[src/rtl/seg7_scan_driver_pkg.sv]
// Shared definitions for the 8-digit 7-segment scan driver.
// Contents:
//   ADDR_DATA / ADDR_CTRL : register select values on the CPU addr line
//   CTRL_RESET            : CTRL value out of reset (all digits on, no dp)
//   HEX7_TABLE            : nibble -> active-high segments {g,f,e,d,c,b,a}
package seg7_scan_driver_pkg;

  localparam logic ADDR_DATA = 1'b0;
  localparam logic ADDR_CTRL = 1'b1;

  localparam logic [15:0] CTRL_RESET = 16'h00FF;

  // Element 15 is listed first so that HEX7_TABLE[n] is the glyph for n.
  localparam logic [15:0][6:0] HEX7_TABLE = {
    7'h71, 7'h79, 7'h5E, 7'h39, 7'h7C, 7'h77, 7'h6F, 7'h7F,
    7'h07, 7'h7D, 7'h6D, 7'h66, 7'h4F, 7'h5B, 7'h06, 7'h3F
  };

endpackage

[src/rtl/seg7_scan_driver_if.sv]
// CPU register bus for the scan driver (same bus as the LED register).
// Signals:
//   we   : write enable, single-cycle, always accepted
//   addr : 0 = DATA, 1 = CTRL
//   wd   : write data
//   rd   : combinational readback
// Modports: master = CPU side, slave = display peripheral side.
interface seg7_scan_driver_if;
  logic        we;
  logic        addr;
  logic [31:0] wd;
  logic [31:0] rd;

  modport master (output we, output addr, output wd, input rd);
  modport slave  (input we, input addr, input wd, output rd);
endinterface

[src/rtl/seg7_scan_driver_hex_decode.sv]
// Combinational hex digit decoder.
// Ports:
//   nibble : 4-bit value to display
//   segs   : active-high segments {g,f,e,d,c,b,a}
module seg7_hex_decode
  import seg7_scan_driver_pkg::*;
(
  input  logic [3:0] nibble,
  output logic [6:0] segs
);

  always_comb begin
    segs = HEX7_TABLE[nibble];
  end

endmodule

[src/rtl/seg7_scan_driver.sv]
// Eight-digit multiplexed 7-segment driver fed from a CPU-mapped DATA register.
// The value is copied into a shadow register once per frame so a digit never
// shows a half-updated word. Each digit slot starts with a short blank window
// to stop ghosting while the digit enables switch.
// Ports:
//   clk        : system clock, rising edge
//   rst_n      : asynchronous active-low reset
//   bus        : CPU register bus (slave side)
//   digit_sel  : digit enables, active-low, bit i = digit i (0 = rightmost)
//   seg        : segments {dp,g,f,e,d,c,b,a}, active-low
//   frame_tick : one-cycle pulse after the shadow register loads
module seg7_scan_driver
  import seg7_scan_driver_pkg::*;
#(
  parameter int SCAN_DIV     = 1000,
  parameter int BLANK_CYCLES = 8,
  parameter int PRESC_W      = 16
) (
  input  logic                clk,
  input  logic                rst_n,
  seg7_scan_driver_if.slave   bus,
  output logic [7:0]          digit_sel,
  output logic [7:0]          seg,
  output logic                frame_tick
);

  logic [31:0]        data_reg;
  logic [15:0]        ctrl_reg;
  logic [31:0]        shadow;
  logic [PRESC_W-1:0] presc;
  logic [2:0]         idx;
  logic               presc_wrap;
  logic               frame_wrap;
  logic [3:0]         nibble;
  logic [6:0]         hex_segs;
  logic [7:0]         next_sel;
  logic [7:0]         next_seg;

  assign presc_wrap = (presc == PRESC_W'(SCAN_DIV - 1));
  assign frame_wrap = presc_wrap && (idx == 3'd7);

  always_comb begin
    bus.rd = (bus.addr == ADDR_CTRL) ? {16'h0000, ctrl_reg} : data_reg;
  end

  always_ff @(posedge clk or negedge rst_n) begin
    if (!rst_n) begin
      data_reg <= '0;
      ctrl_reg <= CTRL_RESET;
    end else if (bus.we) begin
      if (bus.addr == ADDR_DATA) data_reg <= bus.wd;
      else                       ctrl_reg <= bus.wd[15:0];
    end
  end

  // The shadow samples data_reg before any write on the same edge lands,
  // so a write coinciding with the frame wrap shows up one frame later.
  always_ff @(posedge clk or negedge rst_n) begin
    if (!rst_n) begin
      presc      <= '0;
      idx        <= '0;
      shadow     <= '0;
      frame_tick <= 1'b0;
    end else begin
      frame_tick <= frame_wrap;
      if (presc_wrap) begin
        presc <= '0;
        idx   <= idx + 3'd1;
      end else begin
        presc <= presc + PRESC_W'(1);
      end
      if (frame_wrap) shadow <= data_reg;
    end
  end

  assign nibble = shadow[{idx, 2'b00} +: 4];

  seg7_hex_decode u_hex_decode (
    .nibble (nibble),
    .segs   (hex_segs)
  );

  always_comb begin
    next_sel = 8'hFF;
    next_seg = 8'hFF;
    if (presc >= PRESC_W'(BLANK_CYCLES) && ctrl_reg[idx]) begin
      next_sel = ~(8'b1 << idx);
      next_seg = {~ctrl_reg[{1'b1, idx}], ~hex_segs};
    end
  end

  // Registering the pins keeps glitches from the decoder off the board.
  always_ff @(posedge clk or negedge rst_n) begin
    if (!rst_n) begin
      digit_sel <= 8'hFF;
      seg       <= 8'hFF;
    end else begin
      digit_sel <= next_sel;
      seg       <= next_seg;
    end
  end

endmodule

[src/flat_wrapper.sv]
// flat-port wrapper written by rule: the top's interface ports become plain ports
module seg7_scan_driver_flat import seg7_scan_driver_pkg::*;
#(
  parameter int SCAN_DIV     = 1000,
  parameter int BLANK_CYCLES = 8,
  parameter int PRESC_W      = 16
)
  (clk, rst_n, digit_sel, seg, frame_tick, bus_we, bus_addr, bus_wd, bus_rd);
  seg7_scan_driver_if bus_i ();
  input  logic clk;
  input  logic rst_n;
  output logic [7:0] digit_sel;
  output logic [7:0] seg;
  output logic frame_tick;
  input wire logic [$bits(bus_i.we)-1:0] bus_we;
  input wire logic [$bits(bus_i.addr)-1:0] bus_addr;
  input wire logic [$bits(bus_i.wd)-1:0] bus_wd;
  output wire logic [$bits(bus_i.rd)-1:0] bus_rd;
  assign bus_i.we = bus_we;
  assign bus_i.addr = bus_addr;
  assign bus_i.wd = bus_wd;
  assign bus_rd = bus_i.rd;
  seg7_scan_driver #(.SCAN_DIV(SCAN_DIV), .BLANK_CYCLES(BLANK_CYCLES), .PRESC_W(PRESC_W)) u_core (.clk(clk), .rst_n(rst_n), .bus(bus_i), .digit_sel(digit_sel), .seg(seg), .frame_tick(frame_tick));
endmodule
[config.mk]
export PLATFORM = asap7
export DESIGN_NAME = seg7_scan_driver_flat
export DESIGN_NICKNAME = d
export VERILOG_FILES = /design/src/rtl/seg7_scan_driver_pkg.sv /design/src/rtl/seg7_scan_driver_if.sv /design/src/rtl/seg7_scan_driver_hex_decode.sv /design/src/rtl/seg7_scan_driver.sv /design/src/flat_wrapper.sv
export SDC_FILE = /design/constraint.sdc
export NUM_CORES = 1
export LEC_CHECK = 0
export ABC_CLOCK_PERIOD_IN_PS = 360
export BUFFER_PORTS_ARGS = -buffer_cell BUFx2_ASAP7_75t_R
export CAP_MARGIN = 20
export CORE_ASPECT_RATIO = 0.6
export CORE_MARGIN = 1.2
export CORE_UTILIZATION = 27
export CORNER = BC
export CTS_CLUSTER_DIAMETER = 30
export DETAILED_ROUTE_END_ITERATION = 6
export PLACE_DENSITY = 0.47
export SYNTH_ARGS = -nofsm -noshare
export SYNTH_HDL_FRONTEND = slang
export SYNTH_SLANG_ARGS = --single-unit
[constraint.sdc]
# times in ps, capacitances in fF
create_clock -name clk -period 360 [get_ports clk]
set_clock_uncertainty 5 [all_clocks]
set_input_delay 0 -clock clk [delete_from_list [all_inputs] [get_ports clk]]
set_output_delay 0 -clock clk [all_outputs]
set_load 5 [all_outputs]
After elaboration in Yosys (flattened, before gate mapping)
Memory sizes are Yosys's and may differ from the RTL's.
Cells that the tools add are included.
Cells by class
  add/sub/neg operators: 2
  $lt $le $gt $ge: 4
  equality and inequality tests: 2
  shift-type cells: 2
  mux-type cells: 9
  bitwise operators: 4
  reductions and logical operators: 4
Operators with widths (number)
  $mux 32: 1
  $shiftx 32x6->4: 1
  $add 16x1->16 const B: 1
  $eq 16x10->1 const B: 1
  $ge 16x4->1 const B: 1
  $mux 16: 1
  $mux 8: 2
  $lt 4x5->1 const B: 2
  $not 8->8: 1
  $shl 1x3->8 const A: 1
  $mux 7: 1
  $not 7->7: 1
  $bmux 1 s3: 2
  $lt 3x5->1 const B: 1
  $reduce_and 2->1: 2
  $add 3x1->3 const B: 1
  $eq 3x3->1 const B: 1
  $logic_and 1x1->1: 2
  $mux 1: 2
  $not 1->1: 2
Word-level totals
  register bits after elaboration: 116
  ROM bits: 112
  input port bits: 36
  output and inout port bits: 49
  logic and storage cells: 36
  memories kept: 1
Memory list
  (name not given): depth 16, width 7, rd ports 1, clocked after Yosys merged registers in 0, wr ports 0, line seg7_scan_driver_hex_decode.sv:13  | segs = HEX7_TABLE[nibble];

Depth between registers and ports, before layout
Gate-level depths: netlist of run 1.
  word-level depth: 5
  depth in mapped cells: 10
  mapped depth without buffers: 7

Cells and area by module
Synthesis of run 1 repeated with hierarchy kept, for this count alone.
Second synthesis, totals
  cells, all modules: 566
  area, all modules: 86.474 um^2
By module, submodules not included
  seg7_scan_driver: instances 1, cells an instance 530, area an instance 82.829 um^2, seq. area each 43.973 um^2
  seg7_hex_decode: instances 1, cells an instance 36, area an instance 3.645 um^2, seq. area each 0.000 um^2

Worst setup path before layout of run 1
OpenSTA, ideal clock, no wires.
  path type: register -> register
  start point: register u_core.presc[0]
  end point: register u_core.presc[15]
  library setup time: 14.7 ps
  arrival time: 241.1 ps
  required time: 340.3 ps
  path slack: 99.2 ps
  cell stages (with the launch flop): 9
  path buffers: 1
  clock period less this slack: 260.8 ps
  cell sequence: DFFASRHQNx1 > OR3x2 > OR2x2 > OR3x1 > BUFx6f > OR4x1 > OR2x2 > OR3x1 > XOR2x2
Between the ends
  cells in the longest elaborated chain, start to end: 2
  elaborated cells on any way between the ends: 3
  those cells by class: add/sub (1); eq/ne (1); mux (1)
RTL lines
  start, declared: line seg7_scan_driver.sv:30  | logic [PRESC_W-1:0] presc;
  start signal, assigned: line seg7_scan_driver.sv:70  | presc <= presc + PRESC_W'(1);
  $add 16x1->16 / $eq 16x10->1 (equally long branches): line seg7_scan_driver.sv:70, seg7_scan_driver.sv:39
  $mux 16 *: line seg7_scan_driver.sv:66  | if (presc_wrap) begin
Every way passes the cells marked *; elsewhere a longest branch is shown, timed or not.
A chain may end at the register's enable or synchronous reset.

Worst setup path in the final report of run 1
  start point: register u_core.idx[1]
  end point: register u_core.seg[0]
Between the ends
  cells in the longest elaborated chain, start to end: 5
  elaborated cells on any way between the ends: 8
  those cells by class: shift (1); mux (4); bitwise (1); reduce/logical (1); memory (1)
RTL lines
  start, declared: line seg7_scan_driver.sv:31  | logic [2:0] idx;
  start signal, assigned: line seg7_scan_driver.sv:68  | idx <= idx + 3'd1;
  $shiftx 32x6->4: line seg7_scan_driver.sv:76  | assign nibble = shadow[{idx, 2'b00} +: 4];
  $mem_v2 16x7
  $mux 7 (not written as such): line seg7_scan_driver_hex_decode.sv:13
  $not 7->7: line seg7_scan_driver.sv:88  | next_seg = {~ctrl_reg[{1'b1, idx}], ~hex_segs};
  $mux 8 *: line seg7_scan_driver.sv:86  | if (presc >= PRESC_W'(BLANK_CYCLES) && ctrl_reg[idx]) begin
  named net u_core.next_seg[0]: line seg7_scan_driver.sv:37  | logic [7:0] next_seg;
  end signal, assigned: line seg7_scan_driver.sv:99  | seg <= next_seg;
  end, declared: line seg7_scan_driver.sv:23  | output logic [7:0] seg,
Mark *: on every way through the listed nets, which the timed path passes. The rest lies on a longest branch. The select of a mux whose other input is x is not followed.

==> results, run 1 <==
- The part of the Yosys area used for sequential elements is between 50% and 60%.
- The type of element capturing the critical path is a register.
- The post-route standard cell area excluding fillers is between 100 and 150 sq um.
- The synthesized netlist devotes 22.5% of its cell area to simple gates.
- The worst slew margin relative to its limit is 45.5%.
- Entering global routing, the biggest net connects 50 pins.
- Grouping stages by cell kind, the critical path spends the most delay in simple AND/OR/NAND/NOR gates.
- The y dimension of the die is ~16 microns.
- The leakage power figure is between 60 and 70 nW.
- The count of different cell masters after synthesis is 31.
- The number of nets with antenna violations after routing is 0.
- After layout, the minimum clock period comes to ~310 ps.
- The number of port buffers is 84.
- The type of the most critical hold path is input pin to register.
- The overall power consumption is 1.42 mW.
- For this run, design rule violations remaining after detail routing come to 0.
- The adder-cell share of the synthesized area is 0%.
- The total area inside the core boundary comes to 308 sq um.
- The highest-delay cell along the critical path is DFFASRHQNx1_ASAP7_75t_R.
- The final hold violation count is 0.
- The root cell of the clock tree is BUFx8_ASAP7_75t_R.
- TritonCTS built the clock tree.
- The final layout contains routed wiring with a total length of approximately 2100 microns.
- The final antenna diode count is 0.
- Leaving out fill and tap cells, the most frequent cell in the layout is BUFx2_ASAP7_75t_R.
- Traced cell by cell, the critical path runs through INVx2, NAND2x1, OR3x1, AND4x1, XNOR2x2, AO32x1, AO221x1.
- The power density over the cells is about 12000 nW/um^2.
- The total placed instance area is approximately 100 sq um.
- The top cell types in the final layout, fill and taps aside, are BUFx2_ASAP7_75t_R, DFFASRHQNx1_ASAP7_75t_R, TIEHIx1_ASAP7_75t_R.
- The highest achievable clock rate is about 3.2 GHz.
- The synthesized design contains around 120 register bits.
- Summed over all layers, the global routing overflow is 0.
- In this run the cell area of the synthesized design comes to approximately 85 sq um.
- The fraction of the mapped netlist area in compound gates is approximately 18%.
- The wire length per cell after detailed routing is ~2.0 microns.
- The critical-path maximum fanout is 18.
- The first global-routing pass estimated ~3200 microns of wire.
- The part of the cycle the worst path needs is approximately 86%.
- The worst IR drop on VDD is ~4.4 mV.
- The vias per cell is 6.23.
- The setup path with the least slack is of type register to register.
- The clock sink count is 116.
- The number of buffers and inverters on the critical path is 1.
- The area growth from synthesis to layout is 38.8%.
- For the final routed database, the setup TNS stands at 0 ps.
- The number of DRC markers after the initial detailed-route iteration is between 150 and 200.
- After filler insertion, the fill cell instance count of the layout stands at approximately 1600.
- The first detailed-routing pass took 4 iterations.
- STA classifies the critical path startpoint as a register.
- The final count of pins violating max slew came to 0.
- The share of the synthesized netlist area taken by xor and xnor gates is between 2 and 2.5%.
- Each instance of the synthesized netlist takes up on average approximately 0.15 sq um.
- For the worst setup path, the data arrival time is 345 ps.
- At the later pin of the worst-skew pair, clock insertion delay measures roughly 60 ps.
- OpenSTA, run right after detailed placement, puts the worst setup slack at approximately 60 ps.
- The net total in the final layout is 985.
- Routability-driven placement finished with a final weighted congestion of 0.541.
- In this run the number of H-tree levels came out at 4.
- Setup repair after global routing left no endpoint under its margin.
- The largest buffer count on any clock path is 2.
- Setup violations remaining at the end of the flow were counted as 0.
- Summed over all nets, the half-perimeter wirelength after detailed placement is about 1400 microns.
- The synthesis warning total is 1.
- At the pin with the least slew margin, the transition time is about 170 ps.
- The floorplan step defined a die boundary enclosing 408 sq um.
- The final cell utilization of the core is between 30% and 40%.
- Among all flip-flop cells after synthesis, the most frequent one is DFFASRHQNx1_ASAP7_75t_R.
- The via count of the first global-routing pass is about 5800.
- For this run, the number of standard cells in the final layout without fillers is roughly 1100.
- The required time of the critical path is between 300 and 400 ps.
- The worst hold margin is roughly 2.6 ps.
- The die is about 25 microns wide.
- The layout cell share with drive strength beyond 1 is between 40% and 50%.
- Counting flops with an async set or reset pin after synthesis yields a share of between 90% and 100%.
- The flow ran to the end, and the final reports show no timing, DRC or antenna violations.
- The largest single stage delay on the critical path is 68 ps.
- The initial core utilization is between 20% and 30%.
- Including well taps, the total number of placed cells is 846.
- For this design the top-level I/O count stands at between 80 and 90.
- The floorplan has 50 rows.
- The CTS buffer count is 17.
- The dominant combinational cell family by area after synthesis is simple AND/OR/NAND/NOR gates.
- The final worst slack is 51.3 ps.
- In the synthesized netlist, the number of instances is 572.
- In the global route stage, overall resource usage came out at under 10%.
- The routed layout has between 6000 and 7000 vias.
- The clock input transition at the sequential cells of the worst setup and hold paths is ~9.0 ps.
- The total of max-cap violations is 0.
cell usage after synthesis (13+ instances only):
cell | n | share of area [%]
OA21x2_ASAP7_75t_R | 46 | 5.5
AOI21x1_ASAP7_75t_R | 13 | 1.8
INVx1_ASAP7_75t_R | 47 | 2.4
NOR2x1_ASAP7_75t_R | 56 | 5.8
DFFASRHQNx1_ASAP7_75t_R | 116 | 52
AO21x1_ASAP7_75t_R | 62 | 6.4
AND3x1_ASAP7_75t_R | 25 | 2.6
OR3x1_ASAP7_75t_R | 22 | 2.3
BUFx2_ASAP7_75t_R | 31 | 2.7
AND2x2_ASAP7_75t_R | 32 | 3.3
NAND2x1_ASAP7_75t_R | 56 | 5.8
report_power, final:
group          internal (mW)  switching, mW  leakage, nW  total [mW]
Sequential             0.380         0.0300         12.8       0.410
Combinational          0.120          0.125         41.9       0.246
Clock                  0.504          0.256         6.80       0.760
Total                   1.00          0.411         61.6        1.42
timing repair:
action	CTS	global route
hold endpoints to repair	102	6
hold buffers	177	7
gates resized for setup	0	0
endpoints found under the setup margin	0	0
setup buffers	0	0
tightest hold or removal path, delay by kind of cell:
kind                   cells  cell delay, ps
AND/OR/NAND/NOR            1              20
AO/OA/AOI/OAI              1              12
buffers and inverters      2              41
final cells by class:
type | instances | area, sq um | share of cell area (%)
tie cells | 116 | 5.07 | 4.31
clock inverters | 10 | 0.846 | 0.719
repair buffers | 279 | 20.7 | 17.6
multi-input cells | 371 | 35.9 | 30.5
inverters | 48 | 2.11 | 1.80
clock buffers | 22 | 6.20 | 5.27
flip-flops and latches | 116 | 44.0 | 37.4
well taps | 100 | 2.92 | 2.48
path summary, 6_finish.rpt:
path | slack [ps] | from | to | cells after the start
max | 51 | u_core.idx[1] | u_core.seg[0] | 7
min | 3 | bus_addr | u_core.data_reg[6] | 4
max reg2reg | 51 | u_core.idx[1] | u_core.seg[0] | 7
min reg2reg | 35 | u_core.presc[0] | u_core.presc[0] | 0
max in group asynchronous | 234 | rst_n | u_core.ctrl_reg[1] | 6
min in group asynchronous | 5 | rst_n | u_core.data_reg[22] | 6
kinds of logic after synthesis:
logic type	after synthesis
XOR/XNOR	12
buffers and inverters	84
flip-flops	116
other	1
AO/OA/AOI/OAI	145
AND/OR/NAND/NOR	214
routing by layer:
| layer | share of wire (%) | wire length [microns] | global-route usage [%] | up-vias |
|---|---|---|---|---|
| M7 | 0 | 0 | 0 | - |
| M6 | 0 | 0 | 0 | 0 |
| M5 | 2.8 | 60 | 1.57 | 0 |
| M4 | 5.8 | 123 | 2.39 | 73 |
| M3 | 41 | 880 | 10.4 | 253 |
| M2 | 50 | 1060 | 17.5 | 3754 |
| M1 | - | - | - | 2534 |
Note: power is estimated with default switching activity, not from simulation.
==> inputs of run 2 (changes only) <==
- RECOVER_POWER: unset -> 50
==> run 2 against run 1 <==
Global-route usage stayed put. Largest cell class unchanged. Via count grew 0.23%. Hold slack better by 0.58 ps. Largest power group unchanged. Worst setup slack gained 0.40 ps. Final cell count is the same.
==> results, run 2 (same netlist as run 1, synthesis figures left out) <==
- The type of element capturing the critical path is a register (unchanged).
- The y dimension of the die came to 16.1 microns (unchanged).
- The overall power consumption is 1.42 mW (about the same).
- The final cell utilization of the core is 38.2% (was 38.3%).
- The boundary pin count came to 85 (unchanged).
- The area growth from synthesis to layout is 38.8% (about the same).
- The leakage power figure came to 61.4 nW (was 61.6 nW).
- The TritonCTS clock tree was built (unchanged).
- The count of unresolved DRC violations after routing is 0 (unchanged).
- The root cell of the clock tree is BUFx8_ASAP7_75t_R (unchanged).
- The highest achievable clock rate is 3.24 GHz (about the same).
- The final antenna diode count came to 0 (unchanged).
- The H-tree depth was 4 (unchanged).
- The source of the worst register-to-register timing path is u_core.idx[1] (unchanged).
- The startpoint class of the critical path was a register (unchanged).
- Setup repair after global routing missed its margin: no (unchanged).
- The number of cells on the worst reg-to-reg path is 7 (unchanged).
- The total global routing overflow came to 0 (unchanged).
- The cts-stage hold buffer count came to 177 (unchanged).
- The final hold violation count came to 0 (unchanged).
- The part of the cycle the worst path needs is 85.6% (was 85.7%).
- The clock input transition at the sequential cells of the worst setup and hold paths is 9 ps (about the same).
- The first-pass GRT wire length is 3230 microns (unchanged).
- The width of the die is 25.3 microns (unchanged).
- The post-route standard cell area excluding fillers was 118 sq um (about the same).
- The number of placement rows is 50 (unchanged).
- The layout cell share with drive strength beyond 1 is 43.6% (was 43.7%).
- The clock sink count is 116 (unchanged).
- Most used cells in the layout excluding fill and tap cells: BUFx2_ASAP7_75t_R, DFFASRHQNx1_ASAP7_75t_R, TIEHIx1_ASAP7_75t_R (unchanged).
- The type of the most critical hold path is input pin to register (unchanged).
- The slew of the pin with the lowest slew margin is 174 ps (about the same).
- The vias after detailed routing is 6629 (was 6614).
- The path type of the worst setup path was register to register (unchanged).
- The total of max-cap violations is 0 (unchanged).
- The startpoint of the most critical setup path is u_core.idx[1] (unchanged).
- Result of the run: finished clean (unchanged).
- The required time of the critical path is 397 ps (about the same).
- The initial core utilization is 27.6% (unchanged).
- The power density over the cells is 12000 nW/um^2 (about the same).
- The detailed-routing iteration count for the pre-antenna-repair pass is 4 (unchanged).
- The setup slack at placement came to 60.4 ps (unchanged).
- The count of final setup violators came to 0 (unchanged).
- The floorplan die area is 408 sq um (unchanged).
- The final count of pins violating max slew is 0 (unchanged).
- The total placed instance area is 97.2 sq um (unchanged).
- The largest buffer count on any clock path is 2 (unchanged).
- The worst slew margin relative to its limit was 45.6% (was 45.5%).
- The commonest non-fill, non-tap cell in the layout is BUFx2_ASAP7_75t_R (unchanged).
- The data arrival at the endpoint of the critical path is 345 ps (about the same).
- The HPWL reported at the end of detailed placement was 1420 microns (unchanged).
- The number of nets with antenna violations after routing is 0 (unchanged).
- The net total in the final layout was 985 (unchanged).
- The worst setup path endpoint is u_core.seg[0] (unchanged).
- The time the final worst path needs with I/O delays and setup is 308 ps (was 309 ps).
- The worst IR drop on VDD is 4.44 mV (about the same).
- The number of DRC markers after the initial detailed-route iteration was 157 (was 160).
- The wire length per cell after detailed routing came to 2.00 microns (about the same).
- The critical-path maximum fanout is 18 (unchanged).
- The internal reg-to-reg setup slack is 52 ps (was 51 ps).
- The count of cells resized by post-cts repair was 0 (unchanged).
- The wire length after detailed routing came to 2130 microns (about the same).
- The total negative setup slack is 0 ps (unchanged).
- The capturing point of the worst reg2reg path is u_core.seg[0] (unchanged).
- The placer's final routability congestion estimate is 0.541 (unchanged).
- The via count of the first global-routing pass is 5804 (unchanged).
- The pin count of the biggest net entering global routing came to 50 (unchanged).
- The CTS buffer count is 17 (unchanged).
- The number of port buffers was 84 (unchanged).
- The insertion delay to the later sink of the worst-skew pair is 60 ps (about the same).
- The setup fix buffers added after clock tree synthesis is 0 (unchanged).
- The final worst slack is 51.7 ps (was 51.3 ps).
- The vias per cell is 6.24 (was 6.23).
- The placeable core area is 308 sq um (unchanged).
- The total global routing track utilization is 6.44% (unchanged).
-- run 2: worst min-delay path by stage --
stage / from / to / slack, ps / cells past startpoint
floorplan: rst_n / u_core.ctrl_reg[0] / -31 / 0
finish: bus_addr / u_core.data_reg[6] / 3 / 4
global route: bus_addr / u_core.data_reg[7] / 2 / 4
CTS: bus_wd[27] / u_core.data_reg[27] / -18 / 5
detailed placement: bus_wd[31] / u_core.data_reg[31] / 10 / 2
global placement: bus_wd[20] / u_core.data_reg[20] / 10 / 2
-- run 2: metrics by stage --
stage / std cells / hold slack, ps
4_1_cts: 1055 / -17.7
6_report: 1062 / 3.17
3_3_place_gp: 846 / 9.92
2_1_floorplan: 687 / -30.8
3_5_place_dp: 846 / 9.93
5_1_grt: 1062 / 1.80
-- run 2: where the power goes --
group	switching [mW]	internal (mW)
clock network	0.256	0.504
registers	0.0300	0.380
logic	0.125	0.120
-- run 2: routing by layer --
layer	global-route usage (%)	routed length, microns
M2	17.5	1050
M3	10.4	887
M4	2.39	128
M5	1.57	61
M6	0	0
M7	0	0
-- run 2: cell type report --
type	instances	area [sq um]
repair buffers	279	20.6
inverters	48	2.11
flip-flops and latches	116	44.0
clock inverters	10	0.846
well taps	100	2.92
clock buffers	22	6.20
tie cells	116	5.07
fillers	1554	190
multi-input cells	371	35.9
-- run 2: worst max-delay path, stage by stage, from the launching register on --
cell and delay (ps):
DFFASRHQNx1_ASAP7_75t_R 68, INVx2_ASAP7_75t_R 38, NAND2x1_ASAP7_75t_R 37, OR3x1_ASAP7_75t_R 19
AND4x1_ASAP7_75t_R 51, XNOR2x2_ASAP7_75t_R 31, AO32x1_ASAP7_75t_R 18, AO221x1_ASAP7_75t_R 19
==> inputs of run 3 (changes only) <==
- SYNTH_HIERARCHICAL: unset -> 1
- SYNTH_MINIMUM_KEEP_SIZE: unset -> 0
==> run 3 against run 2 <==
Sequential cell count unchanged. Clock power up 4.2%. Worst setup slack better by 3.2 ps. Global-route usage fell by 0.10 points. Hold slack better by 3.9 ps. Final cell count shrank 0.75%. Die area grew 1.8%. First-iteration DRC count decreased by 8.9%. Critical path depth rose by 3. Final area rose by 1.5%. Critical endpoint is now u_core/seg[3]. Largest cell class unchanged.
==> results, run 3 <==
- The clock input transition at the sequential cells of the worst setup and hold paths is 9 ps (about the same).
- The required time of the critical path is 397 ps (about the same).
- The cts-stage hold buffer count is 175 (was 177).
- The number of fill cells in the layout is 1590 (was 1554).
- The family with the most delay on the worst path is simple AND/OR/NAND/NOR gates (unchanged).
- The vias after detailed routing is 6817 (was 6629).
- The layout cell share with drive strength beyond 1 is 42.5% (was 43.6%).
- The cell area after technology mapping is 86.5 sq um (was 84.8 sq um).
- The CTS buffer count was 17 (unchanged).
- The insertion delay to the later sink of the worst-skew pair is 59 ps (was 60 ps).
- The largest buffer count on any clock path came to 2 (unchanged).
- The library cell with the highest instance count after synthesis is DFFASRHQNx1_ASAP7_75t_R (unchanged).
- The detailed-routing iteration count for the pre-antenna-repair pass is 3 (was 4).
- The critical-path maximum fanout is 29 (was 18).
- The worst slew margin relative to its limit came to 21.7% (was 45.6%).
- The wire length per cell after detailed routing is 2.02 microns (was 2.00 microns).
- The data arrival at the endpoint of the critical path came to 342 ps (was 345 ps).
- The startpoint of the most critical setup path was u_core/idx[0] (was u_core.idx[1]).
- The highest cell delay on the worst timing path is 42 ps (was 68 ps).
- The share of async-settable or async-resettable flops after synthesis came to 100% (unchanged).
- The placeable core area is 311 sq um (was 308 sq um).
- Most used cells in the layout excluding fill and tap cells: BUFx2_ASAP7_75t_R, DFFASRHQNx1_ASAP7_75t_R, TIEHIx1_ASAP7_75t_R (unchanged).
- The post-route standard cell area excluding fillers is 119 sq um (was 118 sq um).
- The flop and latch count out of synthesis came to 116 (unchanged).
- The total global routing track utilization is 6.34% (was 6.44%).
- The startpoint class of the critical path is a register (unchanged).
- The number of port buffers is 84 (unchanged).
- The source of the worst register-to-register timing path is u_core/idx[0] (was u_core.idx[1]).
- The flip-flop cell with the highest count after synthesis is DFFASRHQNx1_ASAP7_75t_R (unchanged).
- The number of nets with antenna violations after routing is 0 (unchanged).
- The setup fix buffers added after clock tree synthesis is 0 (unchanged).
- The total placed instance area is 98.3 sq um (was 97.2 sq um).
- The type of the most critical hold path is input pin to async pin (was input pin to register).
- The area share of the leading cell type in the synthesized netlist came to 50.9% (was 51.9%).
- The wire length after detailed routing is 2120 microns (was 2130 microns).
- Top post-synthesis cells by count: DFFASRHQNx1_ASAP7_75t_R, NOR2x1_ASAP7_75t_R, AO21x1_ASAP7_75t_R, AOI21x1_ASAP7_75t_R, BUFx2_ASAP7_75t_R (was DFFASRHQNx1_ASAP7_75t_R, AO21x1_ASAP7_75t_R, NAND2x1_ASAP7_75t_R, NOR2x1_ASAP7_75t_R, INVx1_ASAP7_75t_R).
- Result of the run: finished clean (unchanged).
- The count of final setup violators was 0 (unchanged).
- The first-pass GRT wire length is 3280 microns (was 3230 microns).
- The highest-delay cell along the critical path is DFFASRHQNx1_ASAP7_75t_R (unchanged).
- The worst IR drop on VDD is 4.10 mV (was 4.44 mV).
- The net switching power is 0.385 mW (was 0.411 mW).
- The number of placement rows is 50 (unchanged).
- The count of cells resized by post-cts repair is 0 (unchanged).
- The path type of the worst setup path is register to register (unchanged).
- The highest achievable clock rate is 3.28 GHz (was 3.24 GHz).
- The power density over the cells came to 12100 nW/um^2 (was 12000 nW/um^2).
- The H-tree depth is 4 (unchanged).
- The floorplan die area came to 415 sq um (was 408 sq um).
- The setup slack at placement came to 59.5 ps (was 60.4 ps).
- The final count of pins violating max slew is 0 (unchanged).
- The synthesis warning total is 34 (was 1).
- The total negative setup slack came to 0 ps (unchanged).
- The area growth from synthesis to layout is 38.0% (was 38.8%).
- The fraction of power consumed by combinational cells is 16.6% (was 17.3%).
- The count of different cell masters after synthesis is 40 (was 31).
- Synth top area cells: DFFASRHQNx1_ASAP7_75t_R, AOI21x1_ASAP7_75t_R, NOR2x1_ASAP7_75t_R (was DFFASRHQNx1_ASAP7_75t_R, AO21x1_ASAP7_75t_R, NAND2x1_ASAP7_75t_R).
- The final worst slack came to 54.9 ps (was 51.7 ps).
- The number of DRC markers after the initial detailed-route iteration came to 143 (was 157).
- The type of element capturing the critical path is a register (unchanged).
- The time the final worst path needs with I/O delays and setup was 305 ps (was 308 ps).
- The HPWL reported at the end of detailed placement is 1450 microns (was 1420 microns).
- The vias per cell is 6.47 (was 6.24).
- The placer's final routability congestion estimate is 0.530 (was 0.541).
- The post-synthesis cell type with the largest combined area is DFFASRHQNx1_ASAP7_75t_R (unchanged).
- The TritonCTS clock tree is built (unchanged).
- The net total in the final layout is 978 (was 985).
- The average size of a mapped cell was 0.153 sq um (was 0.148 sq um).
- The via count of the first global-routing pass is 5886 (was 5804).
- The clock sink count came to 116 (unchanged).
- The slew of the pin with the lowest slew margin is 251 ps (was 174 ps).
- The boundary pin count is 85 (unchanged).
- The portion of total power attributed to the clock network was 54.7% (was 53.7%).
- The root cell of the clock tree is BUFx8_ASAP7_75t_R (unchanged).
- The part of the cycle the worst path needs is 84.7% (was 85.6%).
- The cell repeated most along the worst path is OA211x2_ASAP7_75t_R.
- Setup repair after global routing missed its margin: no (unchanged).
- Ordered cell list for the critical path: BUFx3, NAND2x1, OR2x2, OA211x2, AOI22x1, INVx2, OA211x2, OR3x2, INVx1, OR3x1 (was INVx2, NAND2x1, OR3x1, AND4x1, XNOR2x2, AO32x1, AO221x1).
- The count of unresolved DRC violations after routing came to 0 (unchanged).
- The total of max-cap violations is 0 (unchanged).
- The y dimension of the die was 16.3 microns (was 16.1 microns).
- The overall power consumption is 1.45 mW (was 1.42 mW).
- The part of the Yosys area used for sequential elements is 50.9% (was 51.9%).
- The gate count of the mapped netlist is 566 (was 572).
- The non-filler instance count after layout is 1054 (was 1062).
- The switching part of the total power is 26.6% (was 29.0%).
- The final hold violation count is 0 (unchanged).
- The leakage power figure was 61.4 nW (about the same).
- The total global routing overflow is 0 (unchanged).
- The number of placed cells counting well taps is 834 (was 846).
- The final antenna diode count is 0 (unchanged).
- The commonest non-fill, non-tap cell in the layout was BUFx2_ASAP7_75t_R (unchanged).
- The part of the total power dissipated in sequential elements is 28.7% (was 29.0%).
- The number of buffers and inverters on the critical path is 3 (was 1).
- The width of the die was 25.5 microns (was 25.3 microns).
- The initial core utilization was 27.8% (was 27.6%).
- The cell-internal power is 1.06 mW (was 1.00 mW).
- The pin count of the biggest net entering global routing came to 65 (was 50).
run 3: cells by family (layout without fill, tap and decap cells):
kind of cell / Yosys count / in the layout / synth area share (%)
other cells: 1 / 116 / 0.0506
simple gates: 218 / 218 / 23.6
xor+xnor: 11 / 11 / 2.04
fa+ha+maj: 1 / 1 / 0.152
buf+inv: 81 / 354 / 5.99
compound gates: 138 / 138 / 17.3
flops: 116 / 116 / 50.9
run 3: power groups by stage:
stage	logic [mW]	clock network, mW	registers, mW
2_1_floorplan	0.133	0	0.414
3_5_place_dp	0.184	0	0.422
6_report	0.240	0.792	0.416
3_3_place_gp	0.183	0	0.422
5_1_grt	0.252	0.821	0.419
4_1_cts	0.238	0.803	0.416
run 3: path summary, 6_finish.rpt:
kind | slack (ps) | depth (start not counted) | end
setup / recovery | 55 | 10 | u_core/seg[3]
hold / removal | 7 | 7 | u_core/ctrl_reg[4]
min in group clk | 8 | 7 | u_core/data_reg[21]
setup reg to reg | 55 | 10 | u_core/seg[3]
max in group asynchronous | 221 | 7 | u_core/ctrl_reg[2]
hold reg to reg | 34 | 1 | u_core/shadow[19]
run 3: routing by layer:
layer	track usage, %	vias to the layer above	part of all wire, %	routed length [microns]
M1	-	2589	-	-
M2	17.4	3857	49	1040
M3	9.88	319	40	860
M4	2.39	52	7.7	164
M5	1.82	0	2.6	56
M6	0	0	0	0
M7	0	-	0	0
run 3: layout make-up:
type / count / area, sq um / area share, %
inverter: 37 / 1.72 / 1.44
timing repair buffer: 286 / 21.0 / 17.6
clock buffer: 30 / 7.29 / 6.11
sequential: 116 / 44.0 / 36.9
multi-input combinational: 368 / 37.3 / 31.2
clock inverter: 1 / 0.0729 / 0.0611
tap: 100 / 2.92 / 2.44
tie: 116 / 5.07 / 4.25
run 3: per-stage QoR:
stage / hold slack, ps / utilization (%)
floorplan: -30.8 / -
global placement: 9.93 / 31.6
detailed placement: 10.1 / 31.6
CTS: -18.1 / 38.0
global route: 7.19 / 38.3
finish: 7.09 / 38.3
run 3: worst reg2reg max path, delay by kind of cell, from the launching register on:
kind,cells,stage delay [ps]
simple gates,4,92
compound gates,3,88
buf+inv,3,64
flops,1,42
